**config.mk**
```make
export PLATFORM = asap7
export DESIGN_NAME = simple4_mem_arbiter
export DESIGN_NICKNAME = d
export VERILOG_FILES = /design/src/rtl/simple4_pkg.sv /design/src/rtl/arb_rr2.sv /design/src/rtl/simple4_mem_arbiter.sv
export SDC_FILE = /design/constraint.sdc
export NUM_CORES = 1
export LEC_CHECK = 0
export ABC_AREA = 1
export BUFFER_PORTS_ARGS = -buffer_cell BUFx2_ASAP7_75t_R
export CAP_MARGIN = 20
export CORE_MARGIN = 2
export CORE_UTILIZATION = 45
export CORNER = BC
export DETAILED_ROUTE_END_ITERATION = 10
export GPL_TIMING_DRIVEN = 0
export PLACE_DENSITY = 0.83
export SETUP_SLACK_MARGIN = 40.0
export SLEW_MARGIN = 20
export SYNTH_ARGS = -nofsm -noshare
export SYNTH_HDL_FRONTEND = slang
export SYNTH_SLANG_ARGS = --single-unit
```
**constraint.sdc**
```tcl
# times in ps, capacitances in fF
create_clock -name clk -period 215 [get_ports clk]
set_input_delay 21.5 -clock clk [delete_from_list [all_inputs] [get_ports clk]]
set_output_delay 21.5 -clock clk [all_outputs]
set_load 1 [all_outputs]
```
**src/rtl/simple4_pkg.sv**
```systemverilog
// Shared widths, requester indices and data types for the simple4 memory path.
package simple4_pkg;

  localparam int ADDR_W     = 4;
  localparam int DATA_W     = 4;
  localparam int REQ_CORE   = 0;
  localparam int REQ_LOADER = 1;

  typedef logic [ADDR_W-1:0] addr_t;
  typedef logic [DATA_W-1:0] data_t;

endpackage

```
**src/rtl/arb_rr2.sv**
```systemverilog
// Two-input round-robin picker: a tie goes to the port not served last.
module arb_rr2
  import simple4_pkg::*;
(
  input  logic [1:0] req,
  input  logic       last,
  output logic [1:0] pick
);

  always_comb begin
    // NOTE: every output gets a default first so no path leaves it unassigned (no latch).
    pick = req;
    if (req[REQ_CORE] && req[REQ_LOADER]) begin
      pick[REQ_CORE]   = last;
      pick[REQ_LOADER] = ~last;
    end
  end

endmodule

```
**src/rtl/simple4_mem_arbiter.sv**
```systemverilog
// Arbitrates the single-port data RAM between the core FSM and the loader,
// with an atomic-access lock and a watchdog that breaks a lock held too long.
module simple4_mem_arbiter #(
  parameter int ADDR_W   = simple4_pkg::ADDR_W,
  parameter int DATA_W   = simple4_pkg::DATA_W,
  parameter int LOCK_MAX = 8
) (
  input  logic              clk,
  input  logic              reset,
  input  logic [1:0]        req,
  input  logic [1:0]        lock,
  input  logic [1:0]        we,
  input  logic [ADDR_W-1:0] addr0,
  input  logic [ADDR_W-1:0] addr1,
  input  logic [DATA_W-1:0] wdata0,
  input  logic [DATA_W-1:0] wdata1,
  output logic [1:0]        gnt,
  output logic [1:0]        rvalid,
  output logic [DATA_W-1:0] rdata,
  output logic              lock_err,
  output logic              ram_en,
  output logic              ram_we,
  output logic [ADDR_W-1:0] ram_addr,
  output logic [DATA_W-1:0] ram_wdata,
  input  logic [DATA_W-1:0] ram_rdata
);

  localparam int               CNT_W    = (LOCK_MAX > 1) ? $clog2(LOCK_MAX) : 1;
  localparam logic [CNT_W-1:0] CNT_LAST = CNT_W'(LOCK_MAX - 1);

  logic             owner_vld;
  logic             owner;
  logic             last;
  logic [CNT_W-1:0] lock_cnt;
  logic [1:0]       rd_pend;

  logic [1:0] elig;
  logic [1:0] pick;
  logic       g;
  logic       any_gnt;
  logic       own_rel;
  logic       wd_fire;

  // While locked only the owner is eligible; idle owner cycles still count.
  always_comb begin
    elig = req;
    if (owner_vld) elig = req & (owner ? 2'b10 : 2'b01);
  end

  arb_rr2 u_arb (
    .req  (elig),
    .last (last),
    .pick (pick)
  );

  assign gnt     = reset ? 2'b00 : pick;
  assign any_gnt = |gnt;
  assign g       = gnt[simple4_pkg::REQ_LOADER];

  // Any grant while locked is the owner's; releasing beats the watchdog.
  assign own_rel = owner_vld && any_gnt && !lock[g];
  assign wd_fire = owner_vld && (lock_cnt == CNT_LAST) && !own_rel;

  always_comb begin
    ram_en    = any_gnt;
    ram_we    = 1'b0;
    ram_addr  = '0;
    ram_wdata = '0;
    if (any_gnt) begin
      ram_we    = we[g];
      ram_addr  = g ? addr1 : addr0;
      ram_wdata = g ? wdata1 : wdata0;
    end
  end

  assign rvalid = reset ? 2'b00 : rd_pend;
  assign rdata  = ram_rdata;

  always_ff @(posedge clk) begin
    // NOTE: sequential state uses non-blocking assignments so every register samples pre-edge values.
    if (reset) begin
      owner_vld <= 1'b0;
      owner     <= 1'b0;
      last      <= 1'b1;
      lock_cnt  <= '0;
      rd_pend   <= 2'b00;
      lock_err  <= 1'b0;
    end else begin
      lock_err <= wd_fire;
      rd_pend  <= gnt & ~we;
      if (any_gnt) last <= g;
      if (owner_vld) begin
        if (own_rel || wd_fire) owner_vld <= 1'b0;
        else if (lock_cnt != '1) lock_cnt <= lock_cnt + CNT_W'(1);
      end else if (any_gnt && lock[g]) begin
        owner_vld <= 1'b1;
        owner     <= g;
        lock_cnt  <= '0;
      end
    end
  end

endmodule

```
==> run metrics, run 1 <==
status completed; Reg clk slew, reported paths 14 ps; routed wire length per instance 1.78 um; Leak 11.0 nW; Hold Vio Cnt, Final 0; Final Max Slew Viols 0; clock tree from TritonCTS built; Switch Pwr 0.0755 mW; final setup TNS 0 ps; total power 0.227 mW; max_cap viols 0; startpoint types flip-flop; DR vias/cell 5.51; gr ovfl total 0; FMAX 4.67 GHz; sequential power share 33.1%; Multi-input gate area 6.77 um^2; syn_nets 123; sequential share of the synthesized area 24.8%; min-delay worst type in -> reg; clock sink total 9; setup ws final 0.945 ps; Placed Instances 170; Synthesis Warnings 1; minimum clock period 214 ps; CP Class reg -> out; Post-DP HPWL 241 um; TritonCTS buffer count 3; pwr/cell area 13200 nW/um^2; dpl ws 9.88 ps; Worst-Margin Slew 44.0 ps; asr flop ratio synth 0%; post-route insts no fill 193; Buffers on Ports 41; Layout Utilization 78.9%; root cell of the clock tree BUFx2; Die Y 8.85 um; via count 1063; GRT Total Usage 5.03%; WP data required 194 ps; Worst setup EP type output pin; Clock Latency Late Sink 29 ps; commonest cells after routing, fill and taps aside BUFx2 (40), BUFx3 (27), OA21x2 (18), INVx1 (12), OAI21x1 (10); Ant. Diodes 0; Max VDD drop 6.62 mV; worst path arrival time 193 ps; logic gate share of total power 45.9%; critical path fanouts, max 5; initial core utilization 48.5%; die area 78.3 um^2; core area 21.8 um^2; largest net degree at the start of global routing 8; Distinct cells, synth 18; final worst path period share 99.6%; htree depth 1; Area growth syn-to-layout 62.8%; DR pass1 iterations 2; site row count 17; clock power share 21.1%; unrepaired setup endpoints after global routing true; antenna viol nets, final 0; register area 2.64 um^2; Fill cells 100; first-pass GRT wire length 493 um; syn avg cell area 0.111 um^2; register bit total from synthesis 9; clock skew 1.40 ps; Gate Count Post-Synth 95; Switching Share 33.3%; internal cell power 0.151 mW; Post-Syn Area 10.6 um^2; Setup-failing EPs final 0; Ports 47; # nets final 188; final WL 343 um; DRC 0; gpl congestion 0.489; prevailing post-synth register cell DFFHQNx1; Die Width 8.85 um; vias in the first global route 1031; 1st-iter DRT viols 15; Bufs on Longest Clock Path 2; Slew headroom 86.3%; layout cell share with drive strength beyond 1 68.6%; commonest non-fill, non-tap cell in the layout BUFx2
## Yosys cell counts (2+ instances only)
master | instances | area share, %
NAND2x1 | 3 | 2.5
NOR2x1 | 8 | 6.6
AND2x2 | 7 | 5.8
INVx2 | 2 | 1.1
NOR2x2 | 4 | 5.5
OAI21x1 | 10 | 11
AO21x1 | 4 | 3.3
BUFx2 | 6 | 4.1
OA21x2 | 18 | 17
INVx1 | 13 | 5.4
DFFHQNx1 | 9 | 25
AOI21x1 | 5 | 5.5
## critical path, cell delays in order, from the launching register on
cell and delay (ps):
DFFHQNx1 39, BUFx6f 16, BUFx3 16, OAI21x1 10, AOI21x1 15, BUFx3 19, OA21x2 17, OA21x2 17
BUFx3 13
## final cells by class
type                       instances  share of cell area (%)
clock buffer                       4                    1.69
sequential                         9                    15.3
timing repair buffer              60                    28.8
buffer                             8                    4.41
inverter                          16                    4.66
multi-input combinational         62                    39.3
tap                               34                    5.76
## per-stage QoR
step                      instance area, um^2  hold WS [ps]
final                                    17.2          8.74
after global routing                     17.2          10.0
after CTS                                16.7          8.13
after detailed placement                 14.6          31.9
after global placement                   14.6          31.5
after floorplan                          10.6          17.9
## layer usage
| layer | wire length, um | global-route usage (%) | up-vias | share of wire [%] |
|---|---|---|---|---|
| M3 | 171 | 10.4 | 81 | 50 |
| M5 | 26 | 3.29 | 0 | 7.6 |
| M7 | 0 | 0 | - | 0 |
| M6 | 0 | 0 | 0 | 0 |
| M2 | 109 | 8.62 | 524 | 32 |
| M1 | - | - | 428 | - |
| M4 | 35 | 2.15 | 30 | 10 |
## cells by family after synthesis
family                 Yosys count  synth area share (%)
flip-flops                       9                  24.8
AND/OR/NAND/NOR                 25                  24.4
AO/OA/AOI/OAI                   37                  37.2
buffers and inverters           24                  13.5
## path summary, 6_finish.rpt
check | from | end | slack (ps) | cells after the start
hold reg to reg | lock_cnt[2] | lock_cnt[2] | 54 | 3
setup / recovery | owner_vld | ram_addr[2] | 0.9 | 8
hold / removal | we[0] | rd_pend[0] | 9 | 3
setup reg to reg | owner_vld | lock_cnt[2] | 10 | 11
## power by group through the flow
stage | logic [mW] | clock network [mW] | registers, mW
6_report | 0.104 | 0.0478 | 0.0750
3_5_place_dp | 0.0808 | 0 | 0.0768
4_1_cts | 0.0973 | 0.0483 | 0.0749
3_3_place_gp | 0.0798 | 0 | 0.0767
5_1_grt | 0.108 | 0.0498 | 0.0751
2_1_floorplan | 0.0585 | 0 | 0.0764
## repair_timing
item	4_1_cts	5_1_grt
pin swaps	11	13
setup buffers	14	3
resized for setup	18	7
hold endpoints to repair	1	0
gates cloned	1	0
hold buffers	1	0
endpoints found under the setup margin	15	18
## sequential cells by signal, summed over array words and instances (netlist names)
| name | count |
|---|---|
| owner | 1 |
| owner_vld | 1 |
| rd_pend | 2 |
| last | 1 |
| lock_cnt | 3 |
| lock_err | 1 |
Note: power is estimated with default switching activity, not from simulation.
==> run 2, diff against run 1 <==
SETUP_SLACK_MARGIN = 20.0   (was 40.0)
==> run 2 against run 1 <==
  * The run now ends with setup timing unresolved
  * Register-to-register slack got worse by 7 ps
  * Clock skew increased by 0.40 ps
  * Sequential share of layout area barely moved
  * Power increased by 0.45%
  * Non-clock buffer count down 1
  * Critical path type unchanged
  * Critical endpoint is now ram_addr[0]
  * Highest routed layer unchanged
==> run metrics, run 2 (synthesis results as in run 1) <==
first-pass GRT wire length 543 um; Final Max Slew Viols 0; minimum clock period 217 ps; DR pass1 iterations 2; CP Class reg -> out; layout cell share with drive strength beyond 1 67.1%; status finished, violations left; Reg-to-Reg End lock_cnt[2]; Ports 47; Min-Delay Endpoint rd_pend[0]; commonest cells after routing, fill and taps aside BUFx2 (40), BUFx3 (23), OA21x2 (18), INVx1 (12), OAI21x1 (10); Worst setup EP type output pin; largest net degree at the start of global routing 8; final WL 353 um; final setup TNS -4.97 ps; clock sink total 9; DRC 0; DP Area 14.6 um^2; clock skew 1.80 ps; setup slack, reg-to-reg 4 ps; vias in the first global route 1105; hold path depth 3; Fill cells 98; WP data required 194 ps; pwr/cell area 13300 nW/um^2; max_cap viols 0; commonest non-fill, non-tap cell in the layout BUFx2; total power 0.228 mW; gpl congestion 0.502; Crit path buffers/inverters 5; Setup-failing EPs final 5; final worst path period share 101%; Post-DP HPWL 252 um; largest registers lock_cnt (3), rd_pend (2); TritonCTS buffer count 3; core area 21.8 um^2; routed wire length per instance 1.84 um; Die Y 8.85 um; Critical Path Source owner_vld; Slowest Stage Delay on Critical Path 38 ps; htree depth 1; GRT Total Usage 5.67%; Final Cell Area 17.2 um^2; Ant. Diodes 0; register with the most flip-flops lock_cnt; via count 1087; # nets final 187; Placed Instances 170; Reg clk slew, reported paths 15 ps; Cell Chain, Critical Path BUFx6f -> INVx5 -> AOI21x1 -> NAND2x1 -> NOR2x2 -> BUFx6f -> BUFx6f -> OA21x2 -> BUFx3; register area 2.64 um^2; Largest register FFs 3; worst r2r path cells 11; critical path's top delay family buffers and inverters; Bufs on Longest Clock Path 2; Slew headroom 86.5%; Die Width 8.85 um; Multi-input gate area 6.63 um^2; Buffers on Ports 41; Max VDD drop 6.89 mV; Layout Utilization 78.7%; gr ovfl total 0; min-delay worst type in -> reg; Hold Vio Cnt, Final 0; Worst Min Path Start we[0]; Hold WS 7.07 ps; Worst-Margin Slew 43.3 ps; Most Frequent Cell on Critical Path BUFx6f; post-route insts no fill 192; root cell of the clock tree BUFx2; die area 78.3 um^2; FMAX 4.60 GHz; Area growth syn-to-layout 62.4%; site row count 17; CP max-delay cell DFFHQNx1; worst path arrival time 196 ps; 1st-iter DRT viols 15; antenna viol nets, final 0; unrepaired setup endpoints after global routing true; initial core utilization 48.5%; failing checks setup timing; Clock Latency Late Sink 30 ps; Leak 11.2 nW; setup ws final -2.39 ps; dpl ws 1.17 ps; critical path fanouts, max 6; worst r2r src owner_vld; startpoint types flip-flop; DR vias/cell 5.66; clock tree from TritonCTS built
## run 2: cell types whose count changed in the layout (fill, tap and decap cells not counted), sizes merged
| cell | delta |
|---|---|
| BUF | -1 |
## run 2: cell type report
class                      instances  share of cell area [%]
buffer                             8                    4.42
clock buffer                       4                    1.70
inverter                          16                    4.84
multi-input combinational         62                    38.7
sequential                         9                    15.4
tap                               34                    5.78
timing repair buffer              59                    29.2
## run 2: worst max path at each step
stage,endpoint,slack (ps),cells after the start
6_report,ram_addr[0],-2,9
5_1_grt,ram_addr[0],-7,9
4_1_cts,ram_addr[2],-2,8
3_5_place_dp,ram_addr[0],1,9
3_3_place_gp,ram_addr[0],4,9
2_1_floorplan,lock_cnt[0],21,9
## run 2: per-layer routing
metal | up-vias | wire length (um) | global-route usage [%]
M7 | - | 0 | 0
M6 | 0 | 0 | 0
M5 | 0 | 43 | 5.15
M4 | 34 | 36 | 2.36
M3 | 86 | 168 | 11.1
M2 | 540 | 104 | 9.36
M1 | 427 | - | -
## run 2: power breakdown
group | leakage [nW] | total [mW] | switching (mW) | internal, mW
registers | 1.49 | 0.0749 | 0.00450 | 0.0704
logic | 9.58 | 0.104 | 0.0473 | 0.0568
clock network | 0.174 | 0.0488 | 0.0242 | 0.0246
total | 11.2 | 0.228 | 0.0759 | 0.152
## run 2: worst register-to-register path: stages (launching register included)
cell and delay [ps]:
DFFHQNx1 38, BUFx6f 18, OAI21x1 18, NOR2x2 16, BUFx3 16, BUFx6f 13, INVx4 7, AOI21x1 8
OAI21x1 15, OAI21x1 23, AND2x2 26, NOR2x2 7
## run 2: repair_timing
item / 4_1_cts / 5_1_grt
endpoints found under the hold margin: 0 / 1
setup buffers: 13 / 3
pin swaps: 9 / 6
setup endpoints to repair: 13 / 14
cloned: 1 / 0
gates resized for setup: 25 / 4
hold buffers: 0 / 1
==> run 3, diff against run 2 <==
ABC_AREA = unset   (was 1)
PLACE_DENSITY = 0.73   (was 0.83)
==> run 3 against run 2 <==
  * The run still ends with setup timing unresolved
  * Power increased by 6.4%
  * Clock skew rose by 0.092 ps
  * Sequential share of layout area is 2.7 points lower
  * Critical endpoint is now ram_wdata[1]
  * Largest cell class unchanged
==> run metrics, run 3 <==
site row count 19; Distinct cells, synth 25; Critical Path Source owner_vld; routed wire length per instance 1.80 um; register bit total from synthesis 9; sequential share of the synthesized area 20.5%; routed wl M4 37 um; simple-gate share of the synthesized area 39.4%; M3 WL 190 um; M3 GRT Util 10.0%; most frequent cell after synthesis AND3x1; unrepaired setup endpoints after global routing true; Worst-Margin Slew 43.6 ps; htree depth 1; M2 Track Usage GR 8.62%; via count 1276; FMAX 4.56 GHz; Ports 47; Ant. Diodes 0; Gate Count Post-Synth 112; commonest non-fill, non-tap cell in the layout BUFx2; clock tree from TritonCTS built; Die Width 9.34 um; Synthesis Warnings 1; dpl ws 13.4 ps; Buffers on Ports 41; Yosys top cell by area DFFHQNx1; commonest cells after routing, fill and taps aside BUFx2 (40), BUFx6f (23), AND3x1 (16), BUFx3 (14), AO21x1 (13); Clock Latency Late Sink 29 ps; Reg clk slew, reported paths 13 ps; complex-gate fraction of the synthesized area 27.4%; Leak 15.3 nW; 1st-iter DRT viols 11; worst r2r src owner_vld; CP Class reg -> out; core area 26.9 um^2; gr busiest metal M3; worst r2r path cells 9; pwr/cell area 11700 nW/um^2; first-pass GRT wire length 565 um; clock skew 1.89 ps; largest net degree at the start of global routing 11; share of the synthesized area in the top cell type 20.5%; crit path to ram_wdata[1]; DR vias/cell 5.85; layout cell share with drive strength beyond 1 60.0%; Area growth syn-to-layout 61.7%; vias in the first global route 1223; # nets final 209; gr ovfl total 0; GRT Total Usage 4.99%; syn avg cell area 0.115 um^2; antenna viol nets, final 0; Bufs on Longest Clock Path 2; largest registers lock_cnt (3), rd_pend (2); minimum clock period 219 ps; register with the most flip-flops lock_cnt; Hold Vio Cnt, Final 0; final worst path period share 102%; root cell of the clock tree BUFx2; Post-DP HPWL 277 um; XOR/XNOR Fraction of Synth Area 0%; synth top area cells DFFHQNx1 (20%), AND3x1 (12%), AND2x4 (10%); M2 wire length 121 um; Final Max Slew Viols 0; Reg-to-Reg End lock_cnt[2]; post-synthesis adder-cell area fraction 0%; die area 87.2 um^2; initial core utilization 47.7%; prevailing post-synth register cell DFFHQNx1; worst path arrival time 198 ps; Setup-failing EPs final 9; startpoint types flip-flop; TritonCTS buffer count 3; max_cap viols 0; largest family of logic cells by synthesized area simple AND/OR/NAND/NOR gates; clock sink total 9; Slew headroom 86.4%; Largest register FFs 3; asr flop ratio synth 0%; gpl congestion 0.499; critical path fanouts, max 6; Max VDD drop 4.91 mV; DR pass1 iterations 2; DRC 0; min-delay worst type in -> reg; Post-Syn Area 12.8 um^2; Die Y 9.34 um; status finished, violations left; Worst setup EP type output pin; setup ws final -4.39 ps; WP data required 194 ps; commonest cells in the netlist AND3x1 (17), AO21x1 (13), INVx1 (12), NOR2x1 (10); setup slack, reg-to-reg 24 ps; Fill cells 121; final WL 392 um; M4 Use GR 2.77%; syn_nets 140; final setup TNS -22.4 ps; failing checks setup timing
## run 3: cell types whose count changed after synthesis, moves of 5 or more
| cell | change |
|---|---|
| AND3x1 | +17 |
| AOI21x1 | -5 |
| AO21x1 | +9 |
| OA21x2 | -16 |
| OAI21x1 | -7 |
| AND2x4 | +9 |
| OR3x1 | +8 |
## run 3: routing by layer
layer / vias to the layer above / share of wire (%)
M7: - / 0
M6: 0 / 0
M5: 0 / 11
M4: 47 / 9.4
M3: 83 / 48
M2: 631 / 31
M1: 515 / -
## run 3: power by group
group / switching [mW] / internal, mW
logic: 0.0484 / 0.0754
clock network: 0.0234 / 0.0246
registers: 0.00313 / 0.0672
total: 0.0749 / 0.167
## run 3: repair_timing
item / CTS / global route
pin swaps: 14 / 9
cloned: 2 / 0
hold buffers: 1 / 1
endpoints found under the hold margin: 1 / 1
resized for setup: 34 / 9
endpoints found under the setup margin: 11 / 12
setup buffers: 11 / 8
## run 3: worst min path at each step
stage | from | endpoint | depth (start not counted)
floorplan | we[1] | rd_pend[1] | 1
global placement | we[1] | rd_pend[1] | 2
detailed placement | we[1] | rd_pend[1] | 2
CTS | we[0] | rd_pend[0] | 2
global route | we[0] | rd_pend[0] | 3
finish | we[0] | rd_pend[0] | 3
## run 3: kinds of logic (layout without fill, tap and decap cells)
kind of cell           after synthesis  count (layout)
AND/OR/NAND/NOR                     51              51
buffers and inverters               24              92
AO/OA/AOI/OAI                       28              28
flip-flops                           9               9
## run 3: final cells by class
cell class                      count  area [um^2]  share of cell area, %
Multi-Input combinational cell     79         8.69                   41.9
Timing Repair Buffer               64         6.15                   29.7
Sequential cell                     9         2.62                   12.6
Buffer                             10         1.17                   5.62
Tap cell                           38         1.11                   5.34
Inverter                           14        0.714                   3.44
Clock buffer                        4        0.292                   1.41
## run 3: critical path: stages (launching register included)
cell and delay [ps]:
DFFHQNx1 44, BUFx6f 17, OA211x2 24, BUFx6f 15
BUFx6f 14, AND3x1 12, AO21x1 17, AND2x4 14
BUFx6f 11
## run 3: per-stage QoR
step	power, mW	hold WS, ps	cells	util, %	cell area, um^2
final	0.242	12.0	218	77.2	20.7
after global routing	0.250	10.5	218	77.2	20.7
after CTS	0.230	0.339	209	72.8	19.6
after detailed placement	0.160	32.1	191	63.0	16.9
after global placement	0.160	32.0	191	63.0	16.9
after floorplan	0.136	17.9	112	-	12.8
